`config.mk`:
```
export PLATFORM = asap7
export DESIGN_NAME = mul_seq_ctrl
export DESIGN_NICKNAME = d
export VERILOG_FILES = /design/src/rtl/mul_pkg.sv /design/src/rtl/mul_step.sv /design/src/rtl/mul_seq_ctrl.sv
export SDC_FILE = /design/constraint.sdc
export NUM_CORES = 1
export LEC_CHECK = 0
export BUFFER_PORTS_ARGS = -buffer_cell BUFx4_ASAP7_75t_R
export CAP_MARGIN = 10
export CORE_MARGIN = 0.75
export CORE_UTILIZATION = 52
export CORNER = BC
export CTS_CLUSTER_DIAMETER = 30
export DETAILED_ROUTE_END_ITERATION = 12
export GPL_TIMING_DRIVEN = 1
export PLACE_DENSITY = 0.77
export SYNTH_ARGS = -nofsm -noshare
export SYNTH_HDL_FRONTEND = slang
export SYNTH_SLANG_ARGS = --single-unit
```
`constraint.sdc`:
```
# times in ps, capacitances in fF
create_clock -name CLK -period 210 [get_ports CLK]
set_input_delay 31.5 -clock CLK [delete_from_list [all_inputs] [get_ports CLK]]
set_output_delay 31.5 -clock CLK [all_outputs]
set_load 2 [all_outputs]
```
`src/rtl/mul_pkg.sv`:
```
// Shared types and defaults for the sequential shift-and-add multiplier.
package mul_pkg;

   typedef enum logic [1:0] {
      IDLE = 2'd0,
      RUN  = 2'd1,
      DONE = 2'd2
   } state_t;

   localparam int N_DEFAULT = 4;

endpackage : mul_pkg

```
`src/rtl/mul_step.sv`:
```
// One shift-and-add step: conditionally add the multiplicand, then shift it.
// This holds the only adder in the multiplier and is reused every RUN cycle.
module mul_step #(
   parameter int N = 4
) (
   input  logic [2*N-1:0] acc_i,
   input  logic [2*N-1:0] mcand_i,
   input  logic           mplier_lsb_i,
   output logic [2*N-1:0] acc_next_o,
   output logic [2*N-1:0] mcand_next_o
);

   // The sum cannot overflow 2N bits: the largest product is (2^N-1)^2.
   assign acc_next_o   = mplier_lsb_i ? (acc_i + mcand_i) : acc_i;
   assign mcand_next_o = mcand_i << 1;

endmodule : mul_step

```
`src/rtl/mul_seq_ctrl.sv`:
```
// Sequential unsigned multiplier controller: start/done handshake around a
// single reused add/shift step, fixed latency of N RUN cycles.
module mul_seq_ctrl
   import mul_pkg::*;
#(
   parameter int N = N_DEFAULT
) (
   input  logic           CLK,
   input  logic           RESET,
   input  logic           start,
   input  logic [N-1:0]   A,
   input  logic [N-1:0]   B,
   output logic           busy,
   output logic           done,
   output logic [2*N-1:0] Y
);

   localparam int             CNT_W    = (N > 1) ? $clog2(N) : 1;
   localparam logic [CNT_W-1:0] CNT_LAST = CNT_W'(N - 1);

   state_t           state_q;
   logic [2*N-1:0]   acc_q;
   logic [2*N-1:0]   mcand_q;
   logic [N-1:0]     mplier_q;
   logic [CNT_W-1:0] cnt_q;
   logic             busy_q;
   logic             done_q;

   logic [2*N-1:0]   acc_d;
   logic [2*N-1:0]   mcand_d;

   mul_step #(.N(N)) u_step (
      .acc_i        (acc_q),
      .mcand_i      (mcand_q),
      .mplier_lsb_i (mplier_q[0]),
      .acc_next_o   (acc_d),
      .mcand_next_o (mcand_d)
   );

   // NOTE: all state lives in one clocked block with non-blocking assignments,
   // so every register samples the pre-edge values of its neighbours.
   always_ff @(posedge CLK or posedge RESET) begin
      if (RESET) begin
         state_q  <= IDLE;
         acc_q    <= '0;
         mcand_q  <= '0;
         mplier_q <= '0;
         cnt_q    <= '0;
         busy_q   <= 1'b0;
         done_q   <= 1'b0;
      end else begin
         unique case (state_q)
            IDLE, DONE: begin
               // DONE accepts a new request directly, enabling back-to-back use.
               if (start) begin
                  mcand_q  <= {{N{1'b0}}, A};
                  mplier_q <= B;
                  acc_q    <= '0;
                  cnt_q    <= '0;
                  state_q  <= RUN;
                  busy_q   <= 1'b1;
                  done_q   <= 1'b0;
               end
            end
            RUN: begin
               acc_q    <= acc_d;
               mcand_q  <= mcand_d;
               mplier_q <= mplier_q >> 1;
               cnt_q    <= cnt_q + 1'b1;
               if (cnt_q == CNT_LAST) begin
                  state_q <= DONE;
                  busy_q  <= 1'b0;
                  done_q  <= 1'b1;
               end
            end
            default: begin
               state_q <= IDLE;
               busy_q  <= 1'b0;
               done_q  <= 1'b0;
            end
         endcase
      end
   end

   assign busy = busy_q;
   assign done = done_q;
   assign Y    = acc_q;

endmodule : mul_seq_ctrl

```
==> flow_summary.toml, run 1 <==
[placement]
gp_congestion = 0.5097
place.port_buffers = 20
hpwl_um = 321.2

[finish]
area_growth_pct = 28.03
nets = 218
n_fill_cell = 222
final_util_pct = 68.50
ff_latch_area_um2 = 9.098
multiInputGateArea_um2 = 10.50
drive_gt1_share_pct = 37.07
diodes = 0

[sta]
fin_worst_skew_ps = 3.067
finalHoldViolations = 0
maxSlewHeadroom_pct = 52.56
finalSetupTns_ps = -6.100
post-route-period-util_pct = 101.7
drv_slew = 0
rsz0062_at_grt = "yes"
layout_min_cycle_time_ps = 213.7
max_freq_ghz = 4.680
tightest_slew_ps = 151.8
worst_slack_ps = -3.661
setup_viol = 2

[drt]
vias = 1607
wl_m4_um = 30
antenna_left = 0
drc = 0
drt_iter0_drc = 19
route.detailed.vias_per_inst = 6.402
wl_m3_um = 237
m2Wirelength_um = 152
wl_um = 429
wl_per_cell_um = 1.709
first_pass_iters = 3

[synthesis]
synthesis.area_um2 = 21.17
synthTopCellsByArea = "DFFASRHQNx1, AO32x1, AO21x1"
synth_ff_type = "DFFASRHQNx1"
ys_top_cells_by_count = "DFFASRHQNx1, INVx1, AO21x1"
yosys_warnings = 1
synthAdderAreaFrac_pct = 2.824
synth_top_area_cell = "DFFASRHQNx1"
synth_top_area_share_pct = 42.98
synth_compound_area_share_pct = 25.62
async_flop_share_pct = 100.0
synth-simple-area-share_pct = 14.88
syn_inst = 144
synth_comb_area_leader = "compound AO/OA/AOI/OAI gates"
avgSynthCellArea_um2 = 0.1470
synth_xor_area_share_pct = 6.267
synth-seq-area-share_pct = 42.98
yosysMostFrequentCell = "DFFASRHQNx1"
synth_cell_types = 34
ys_seq_elements = 24

[worst_setup_path]
required_ps = 234
worst-path-max-fanout = 3
crit_type = "register to register"
start_kind = "register"
cp-end-kind = "register"
cp.arrival_ps = 238

[clock_tree]
cts_root_buf = "BUFx2"
cts_made_buffers = 3
cts.sinks = 24
clk_latency_ps = 37
clk_pin_slew_worst_paths_ps = 32
postCtsHoldBufs = 0
h-tree-depth = 1
cts_tree = "done"
clockBufferDepth = 2

[grt]
grt_pass1_wl_um = 703
grt_max_degree = 25
grt_pass1_vias = 1613
grt-ovfl-total = 0
gr-usage-all-layers_pct = 9.201

[power]
cellInternalPower_uw = 682.4
vdd.ir_drop.worst_mv = 11.05
netSwitchingFraction_pct = 42.30
powerDensity_nw_per_um2 = 43640
pwr-share-seq_pct = 30.1
p_comb_share_pct = 63.1
p_total_uw = 1183
p_sw_uw = 500.3
pwr-share-clk_pct = 6.7
power.leakage_uw = 0.01421

[outcome]
status = "finished with violations"
violations = "negative setup slack"

[floorplanning]
initial_core_util_pct = 53.50
io_pins = 21
std_cell_rows = 23
die_y_um = 7.880
die_x_um = 7.880
core_um2 = 39.57
dieArea_um2 = 62.09

[flow_run]
drv_cap = 0

[min_path]
worstHoldPathType = "primary input to register"
-- power groups by stage --
stage               registers, µW  clock network [µW]  logic, µW
floorplan                     342                   0        576
global placement              361                   0        706
detailed placement            364                   0        717
CTS                           359                78.9        724
global route                  364                84.1        774
finish                        357                79.8        746
-- metrics by stage --
| step | area (µm²) | cells | hold WS (ps) | worst slack, ps |
|---|---|---|---|---|
| 6_report | 27.10 | 251 | 10.69 | -3.661 |
| 5_1_grt | 27.10 | 251 | 9.640 | -8.618 |
| 4_1_cts | 26.74 | 247 | 11.30 | -4.508 |
| 3_5_place_dp | 26.27 | 241 | 39.94 | -5.814 |
| 3_3_place_gp | 26.27 | 241 | 40.46 | 0.2142 |
| 2_1_floorplan | 22.19 | 167 | 36.74 | 1.434 |
-- kinds of logic after synthesis --
group	Yosys count
buffers and inverters	27
XOR/XNOR	8
flip-flops	24
AND/OR/NAND/NOR	34
other	1
AO/OA/AOI/OAI	46
adder cells (fa/ha/maj)	4
-- what timing repair did --
item / 4_1_cts / 5_1_grt
pin swaps: 7 / 2
gates resized for setup: 0 / 1
setup buffers: 2 / 4
endpoints found under the setup margin: 2 / 2
-- final cells by class --
| cell class | count | area share (%) |
|---|---|---|
| Tie cell | 24 | 3.873 |
| Clock inverter | 1 | 0.2690 |
| Inverter | 19 | 3.174 |
| Tap cell | 46 | 4.949 |
| Sequential cell | 24 | 33.57 |
| Clock buffer | 3 | 0.8069 |
| Timing Repair Buffer | 42 | 14.63 |
| Multi-Input combinational cell | 92 | 38.73 |
-- per-layer routing --
layer	vias up	track usage, %	share of wire [%]
M1	598	-	-
M2	914	19.68	35
M3	81	20.64	55
M4	14	2.029	7.0
M5	0	2.142	2.1
M6	0	0	0
M7	-	0	0
-- layout by cell type (no fill, tap or decap), types with 2 or more instances in the layout --
master       Yosys  layout
AND2x2           8       8
AND3x1           6       6
AO21x1          12      12
AO32x1          11      11
BUFx2            4       3
BUFx3            3      22
BUFx4            0      20
DFFASRHQNx1     24      24
INVx1           19      17
INVx2            0       2
MAJx2            3       3
NAND2x1          3       3
NOR2x1           4       4
OA21x2           3       3
OAI21x1          7       7
OAI22x1          5       5
OR2x2            3       3
OR3x1            6       6
TIEHIx1          1      24
XNOR2x1          3       3
XNOR2x2          4       4
-- worst paths after layout --
| check | start | end | slack (ps) | cells past startpoint |
|---|---|---|---|---|
| worst min register to register | mcand_q[7] | mcand_q[7] | 40 | 1 |
| worst max register to register | Y[0] | Y[7] | -4 | 7 |
| worst min-delay path | A[3] | mcand_q[3] | 11 | 2 |
| max in group asynchronous | RESET | Y[3] | 153 | 2 |
| min in group asynchronous | RESET | cnt_q[1] | 32 | 2 |
| worst max-delay path | Y[0] | Y[7] | -4 | 7 |
-- flip-flops by register name (all words and copies together), names as in the netlist --
register and count:
Y 8, mplier_q 4, state_q 2, cnt_q 2, mcand_q 8
-- critical path, cell delays in order, from the launching register on --
cell	delay (ps)
DFFASRHQNx1	50
BUFx3	18
OA222x2	20
OR5x1	39
AO32x1	25
XOR2x2	21
OA21x2	18
OAI21x1	8
No activity file was read; power rests on OpenSTA's default activity.
==> run 2, diff against run 1 <==
--- a/config.mk
+++ b/config.mk
@@ -8,12 +8,13 @@
 export BUFFER_PORTS_ARGS = -buffer_cell BUFx4_ASAP7_75t_R
 export CAP_MARGIN = 10
 export CORE_MARGIN = 0.75
-export CORE_UTILIZATION = 52
+export CORE_UTILIZATION = 45
 export CORNER = BC
 export CTS_CLUSTER_DIAMETER = 30
 export DETAILED_ROUTE_END_ITERATION = 12
 export GPL_TIMING_DRIVEN = 1
-export PLACE_DENSITY = 0.77
+export PLACE_DENSITY = 0.69
 export SYNTH_ARGS = -nofsm -noshare
 export SYNTH_HDL_FRONTEND = slang
 export SYNTH_SLANG_ARGS = --single-unit
+export TNS_END_PERCENT = 100
==> run 2 against run 1 <==
Compared with the run above:
- the run still ends with negative setup slack unresolved
- fmax increased by 0.55%
- non-clock buffer count is 3 lower
- sequential cell count unchanged
- via count shrank 2.9%
- clock skew is essentially flat
- worst setup slack improved by 1.2 ps
- sequential power barely moved
- register-to-register slack about the same
- first-iteration DRC count grew 58%
- clock power up 19%
- wire length fell by 3.5%
- cell area decreased by 0.16%
- largest power group unchanged
==> flow_summary.toml, run 2 (synthesized netlist as in run 1, its figures left out) <==
[grt]
grt_max_degree = 25
grt-ovfl-total = 0
grt_pass1_vias = 1564
gr-usage-all-layers_pct = 8.069
grt_pass1_wl_um = 698

[power]
powerDensity_nw_per_um2 = 43710
power.leakage_uw = 0.01397
p_total_uw = 1183
vdd.ir_drop.worst_mv = 6.578

[worst_setup_path]
worst-path-max-fanout = 4
r2r-start = "Y[1]"
required_ps = 235
crit_path_start = "Y[1]"
cp-end-kind = "register"
start_kind = "register"
crit_type = "register to register"
cp.arrival_ps = 238

[drt]
wl_um = 414
drt_iter0_drc = 30
drc = 0
wl_per_cell_um = 1.643
antenna_left = 0
first_pass_iters = 4
route.detailed.vias_per_inst = 6.194
vias = 1561

[sta]
tightest_slew_ps = 149.2
fin_worst_skew_ps = 3.116
worst_slack_ps = -2.497
maxSlewHeadroom_pct = 53.38
layout_min_cycle_time_ps = 212.5
finalHoldViolations = 0
rsz0062_at_grt = "yes"
setup_viol = 2
max_freq_ghz = 4.706
post-route-period-util_pct = 101.2
drv_slew = 0

[finish]
fin_cells = 252
layout_common_cells = "DFFASRHQNx1, TIEHIx1, BUFx4"
diodes = 0
final_util_pct = 58.92
drive_gt1_share_pct = 36.14
n_fill_cell = 244
nets = 215
area_growth_pct = 27.82

[flow_run]
drv_cap = 0

[clock_tree]
cts.sinks = 24
cts_tree = "done"
cts_made_buffers = 3
clk_pin_slew_worst_paths_ps = 31
cts_root_buf = "BUFx2"
postCtsHoldBufs = 0
clockBufferDepth = 2
clk_latency_ps = 36
h-tree-depth = 1

[floorplanning]
initial_core_util_pct = 46.09
die_x_um = 8.358
io_pins = 21
std_cell_rows = 25
die_y_um = 8.358
core_um2 = 45.93
dieArea_um2 = 69.86

[placement]
place_ws_ps = -3.627
placed_cells = 246
hpwl_um = 320.1
gp_congestion = 0.5093
place.port_buffers = 20

[outcome]
status = "finished with violations"
violations = "negative setup slack"

[min_path]
worstHoldPathType = "primary input to register"
min_from = "A[3]"
-- run 2: cell types whose count changed in the layout (fill, tap and decap cells not counted), sizes merged --
cell and delta:
BUF -2, INV -1
-- run 2: final timing paths --
| check | endpoint | slack (ps) | cells past startpoint |
|---|---|---|---|
| worst max-delay path | Y[6] | -2 | 8 |
| worst min-delay path | mcand_q[3] | 12 | 2 |
| worst max register to register | Y[6] | -2 | 8 |
| worst min register to register | mcand_q[7] | 40 | 1 |
| max in group asynchronous | Y[0] | 152 | 2 |
| min in group asynchronous | mcand_q[7] | 33 | 2 |
-- run 2: power by group --
part	internal [µW]	switching (µW)	leakage, µW
Combinational	383	348	0.0111
Clock	41.0	53.9	0.000283
Sequential	269	87.4	0.00263
Total	694	489	0.0140
-- run 2: layout make-up --
type                       count  area [µm²]  area share, %
multi-input combinational     92       10.50          38.79
inverter                      19      0.8602          3.179
tap                           50       1.458          5.388
sequential                    24       9.098          33.62
tie                           24       1.050          3.879
timing repair buffer          39       3.703          13.69
clock buffer                   4      0.3937          1.455
-- run 2: critical path, stage by stage, from the launching register on --
cell and delay [ps]:
DFFASRHQNx1 55, INVx2 14, FAx1 17, MAJx2 25, OA221x2 23, AOI211x1 12, XNOR2x2 25, AND3x1 18
AO21x1 12
-- run 2: repair_timing --
action,in CTS,in global routing
setup endpoints to repair,3,3
hold endpoints to repair,0,0
cloned,0,0
gates resized for setup,0,1
setup buffers,1,1
pin swaps,6,4
-- run 2: metal layers --
| metal | routed length, µm | part of all wire (%) | track usage (%) | vias to the layer above |
|---|---|---|---|---|
| M2 | 158 | 38 | 17.62 | 875 |
| M6 | 0 | 0 | 0 | 0 |
| M1 | - | - | - | 592 |
| M4 | 31 | 7.5 | 1.818 | 15 |
| M5 | 8 | 1.9 | 2.229 | 0 |
| M7 | 0 | 0 | 0 | - |
| M3 | 216 | 52 | 17.38 | 79 |
-- run 2: metrics by stage --
step | TNS (ps) | hold slack, ps | area, µm²
CTS | -8.495 | 11.68 | 26.96
finish | -3.820 | 12.10 | 27.06
global placement | -1.354 | 40.21 | 26.48
detailed placement | -6.020 | 40.15 | 26.48
floorplan | 0 | 36.74 | 22.19
global route | -13.10 | 9.701 | 27.06
==> run 3, diff against run 2 <==
--- a/config.mk
+++ b/config.mk
@@ -7,13 +7,15 @@
 export LEC_CHECK = 0
 export BUFFER_PORTS_ARGS = -buffer_cell BUFx4_ASAP7_75t_R
 export CAP_MARGIN = 10
+export CELL_PAD_IN_SITES_DETAIL_PLACEMENT = 0
+export CELL_PAD_IN_SITES_GLOBAL_PLACEMENT = 1
 export CORE_MARGIN = 0.75
-export CORE_UTILIZATION = 45
+export CORE_UTILIZATION = 42
 export CORNER = BC
 export CTS_CLUSTER_DIAMETER = 30
 export DETAILED_ROUTE_END_ITERATION = 12
 export GPL_TIMING_DRIVEN = 1
-export PLACE_DENSITY = 0.69
+export PLACE_DENSITY_LB_ADDON = 0.1
 export SYNTH_ARGS = -nofsm -noshare
 export SYNTH_HDL_FRONTEND = slang
 export SYNTH_SLANG_ARGS = --single-unit
==> run 3 against run 2 <==
Compared with the run above:
- the flow still finishes with violations (negative setup slack)
- critical path type unchanged
- critical path depth stayed put
- final cell count rose by 0.79%
- hold slack improved by 0.25 ps
- die area grew 5.9%
- register-to-register slack lost 2 ps
- fmax fell by 0.71%
- count of clock-buffer cells in the layout is the same
- clock skew is 0.49 ps higher
- clock power shrank 0.6%
==> flow_summary.toml, run 3 (synthesized netlist as in run 1, its figures left out) <==
[worst_setup_path]
critPathMaxStageDelay_ps = 53
required_ps = 235
cp_slowest_cell = "DFFASRHQNx1"
cp.arrival_ps = 239
crit_chain = "NOR2x1 -> FAx1 -> MAJx2 -> OA221x2 -> AOI211x1 -> XNOR2x2 -> AND3x1 -> AO21x1"
crit_type = "register to register"
worst-path-max-fanout = 3
start_kind = "register"
cp-end-kind = "register"

[grt]
grt_pass1_wl_um = 688
grt_pass1_vias = 1546
grt_max_degree = 25
grt-ovfl-total = 0
gr-usage-all-layers_pct = 7.164

[clock_tree]
clk_latency_ps = 37
cts_tree = "done"
cts.sinks = 24
postCtsHoldBufs = 0
clk_pin_slew_worst_paths_ps = 31
h-tree-depth = 1
cts_root_buf = "BUFx2"
clockBufferDepth = 2
cts_made_buffers = 3

[outcome]
status = "finished with violations"
violations = "negative setup slack"

[floorplanning]
std_cell_rows = 26
io_pins = 21
dieArea_um2 = 73.94
core_um2 = 49.66
die_x_um = 8.599
initial_core_util_pct = 42.63
die_y_um = 8.599

[finish]
drive_gt1_share_pct = 36.14
diodes = 0
final_util_pct = 54.61
layout_common_cells = "DFFASRHQNx1, TIEHIx1, BUFx4"
area_growth_pct = 28.10
nets = 215
n_fill_cell = 272

[sta]
maxSlewHeadroom_pct = 52.93
finalSetupTns_ps = -4.800
post-route-period-util_pct = 101.9
drv_slew = 0
max_freq_ghz = 4.673
tightest_slew_ps = 150.6
rsz0062_at_grt = "yes"
worst_slack_ps = -4.010
fin_worst_skew_ps = 3.604
setup_viol = 2
finalHoldViolations = 0
layout_min_cycle_time_ps = 214.0

[drt]
wl_um = 408
drc = 0
route.detailed.vias_per_inst = 6.169
antenna_left = 0
drt_iter0_drc = 33
m2Wirelength_um = 157
wl_per_cell_um = 1.606
wl_m3_um = 223
wl_m4_um = 18
vias = 1567
top_layer_used = "M5"
first_pass_iters = 2

[flow_run]
drv_cap = 0

[placement]
hpwl_um = 317.6
gp_congestion = 0.5145
place.port_buffers = 20

[power]
power.leakage_uw = 0.01394
vdd.ir_drop.worst_mv = 6.579
powerDensity_nw_per_um2 = 43400

[min_path]
worstHoldPathType = "primary input to register"
-- run 3: cell counts in the layout (fill, tap and decap cells not counted) --
No cell type changed its count.
-- run 3: final cells by class --
type / count / area, µm² / share of cell area [%]
multi-input combinational: 92 / 10.50 / 38.71
inverter: 19 / 0.8602 / 3.172
sequential: 24 / 9.098 / 33.55
timing repair buffer: 39 / 3.703 / 13.66
clock buffer: 4 / 0.3937 / 1.452
tap: 52 / 1.516 / 5.591
tie: 24 / 1.050 / 3.871
-- run 3: report_power, final --
part	switching [µW]	internal, µW	total (µW)
clock	53.2	41.0	94.3
combinational	342	383	725
sequential	87.9	269	357
-- run 3: path summary, 6_finish.rpt --
path / startpoint / end / slack [ps] / cells past startpoint
worst max-delay path: mcand_q[0] / Y[6] / -4 / 8
worst min-delay path: A[3] / mcand_q[3] / 12 / 2
worst max register to register: mcand_q[0] / Y[6] / -4 / 8
worst min register to register: mcand_q[7] / mcand_q[7] / 41 / 1
max in group asynchronous: RESET / Y[4] / 152 / 2
min in group asynchronous: RESET / state_q[0] / 34 / 2
-- run 3: metrics by stage --
| step | cell area, µm² | instances | total power [µW] | hold slack (ps) | setup WS, ps |
|---|---|---|---|---|---|
| after global placement | 26.54 | 248 | 1079 | 40.39 | -1.147 |
| after floorplan | 22.19 | 167 | 918.1 | 36.74 | 1.434 |
| after detailed placement | 26.54 | 248 | 1085 | 40.44 | -5.161 |
| after CTS | 27.10 | 254 | 1181 | 11.07 | -4.520 |
| after global routing | 27.12 | 254 | 1224 | 10.24 | -12.49 |
| final | 27.12 | 254 | 1177 | 12.35 | -4.010 |
-- run 3: critical path: cells and delay by family, from the launching register on --
family / cells / cell delay, ps
flops: 1 / 53
compound gates: 3 / 47
xor+xnor: 1 / 24
fa+ha+maj: 2 / 44
simple gates: 2 / 33
-- run 3: what timing repair did --
action / in CTS / in global routing
resized for setup: 0 / 1
hold endpoints to repair: 0 / 0
pin swaps: 6 / 4
setup buffers: 2 / 0
setup endpoints to repair: 3 / 3
-- run 3: routing by layer --
metal  global-route usage (%)  vias up
M1                          -      593
M2                      15.39      911
M3                      15.41       51
M4                      1.647       12
M5                      2.021        0
M6                          0        0
M7                          0        -
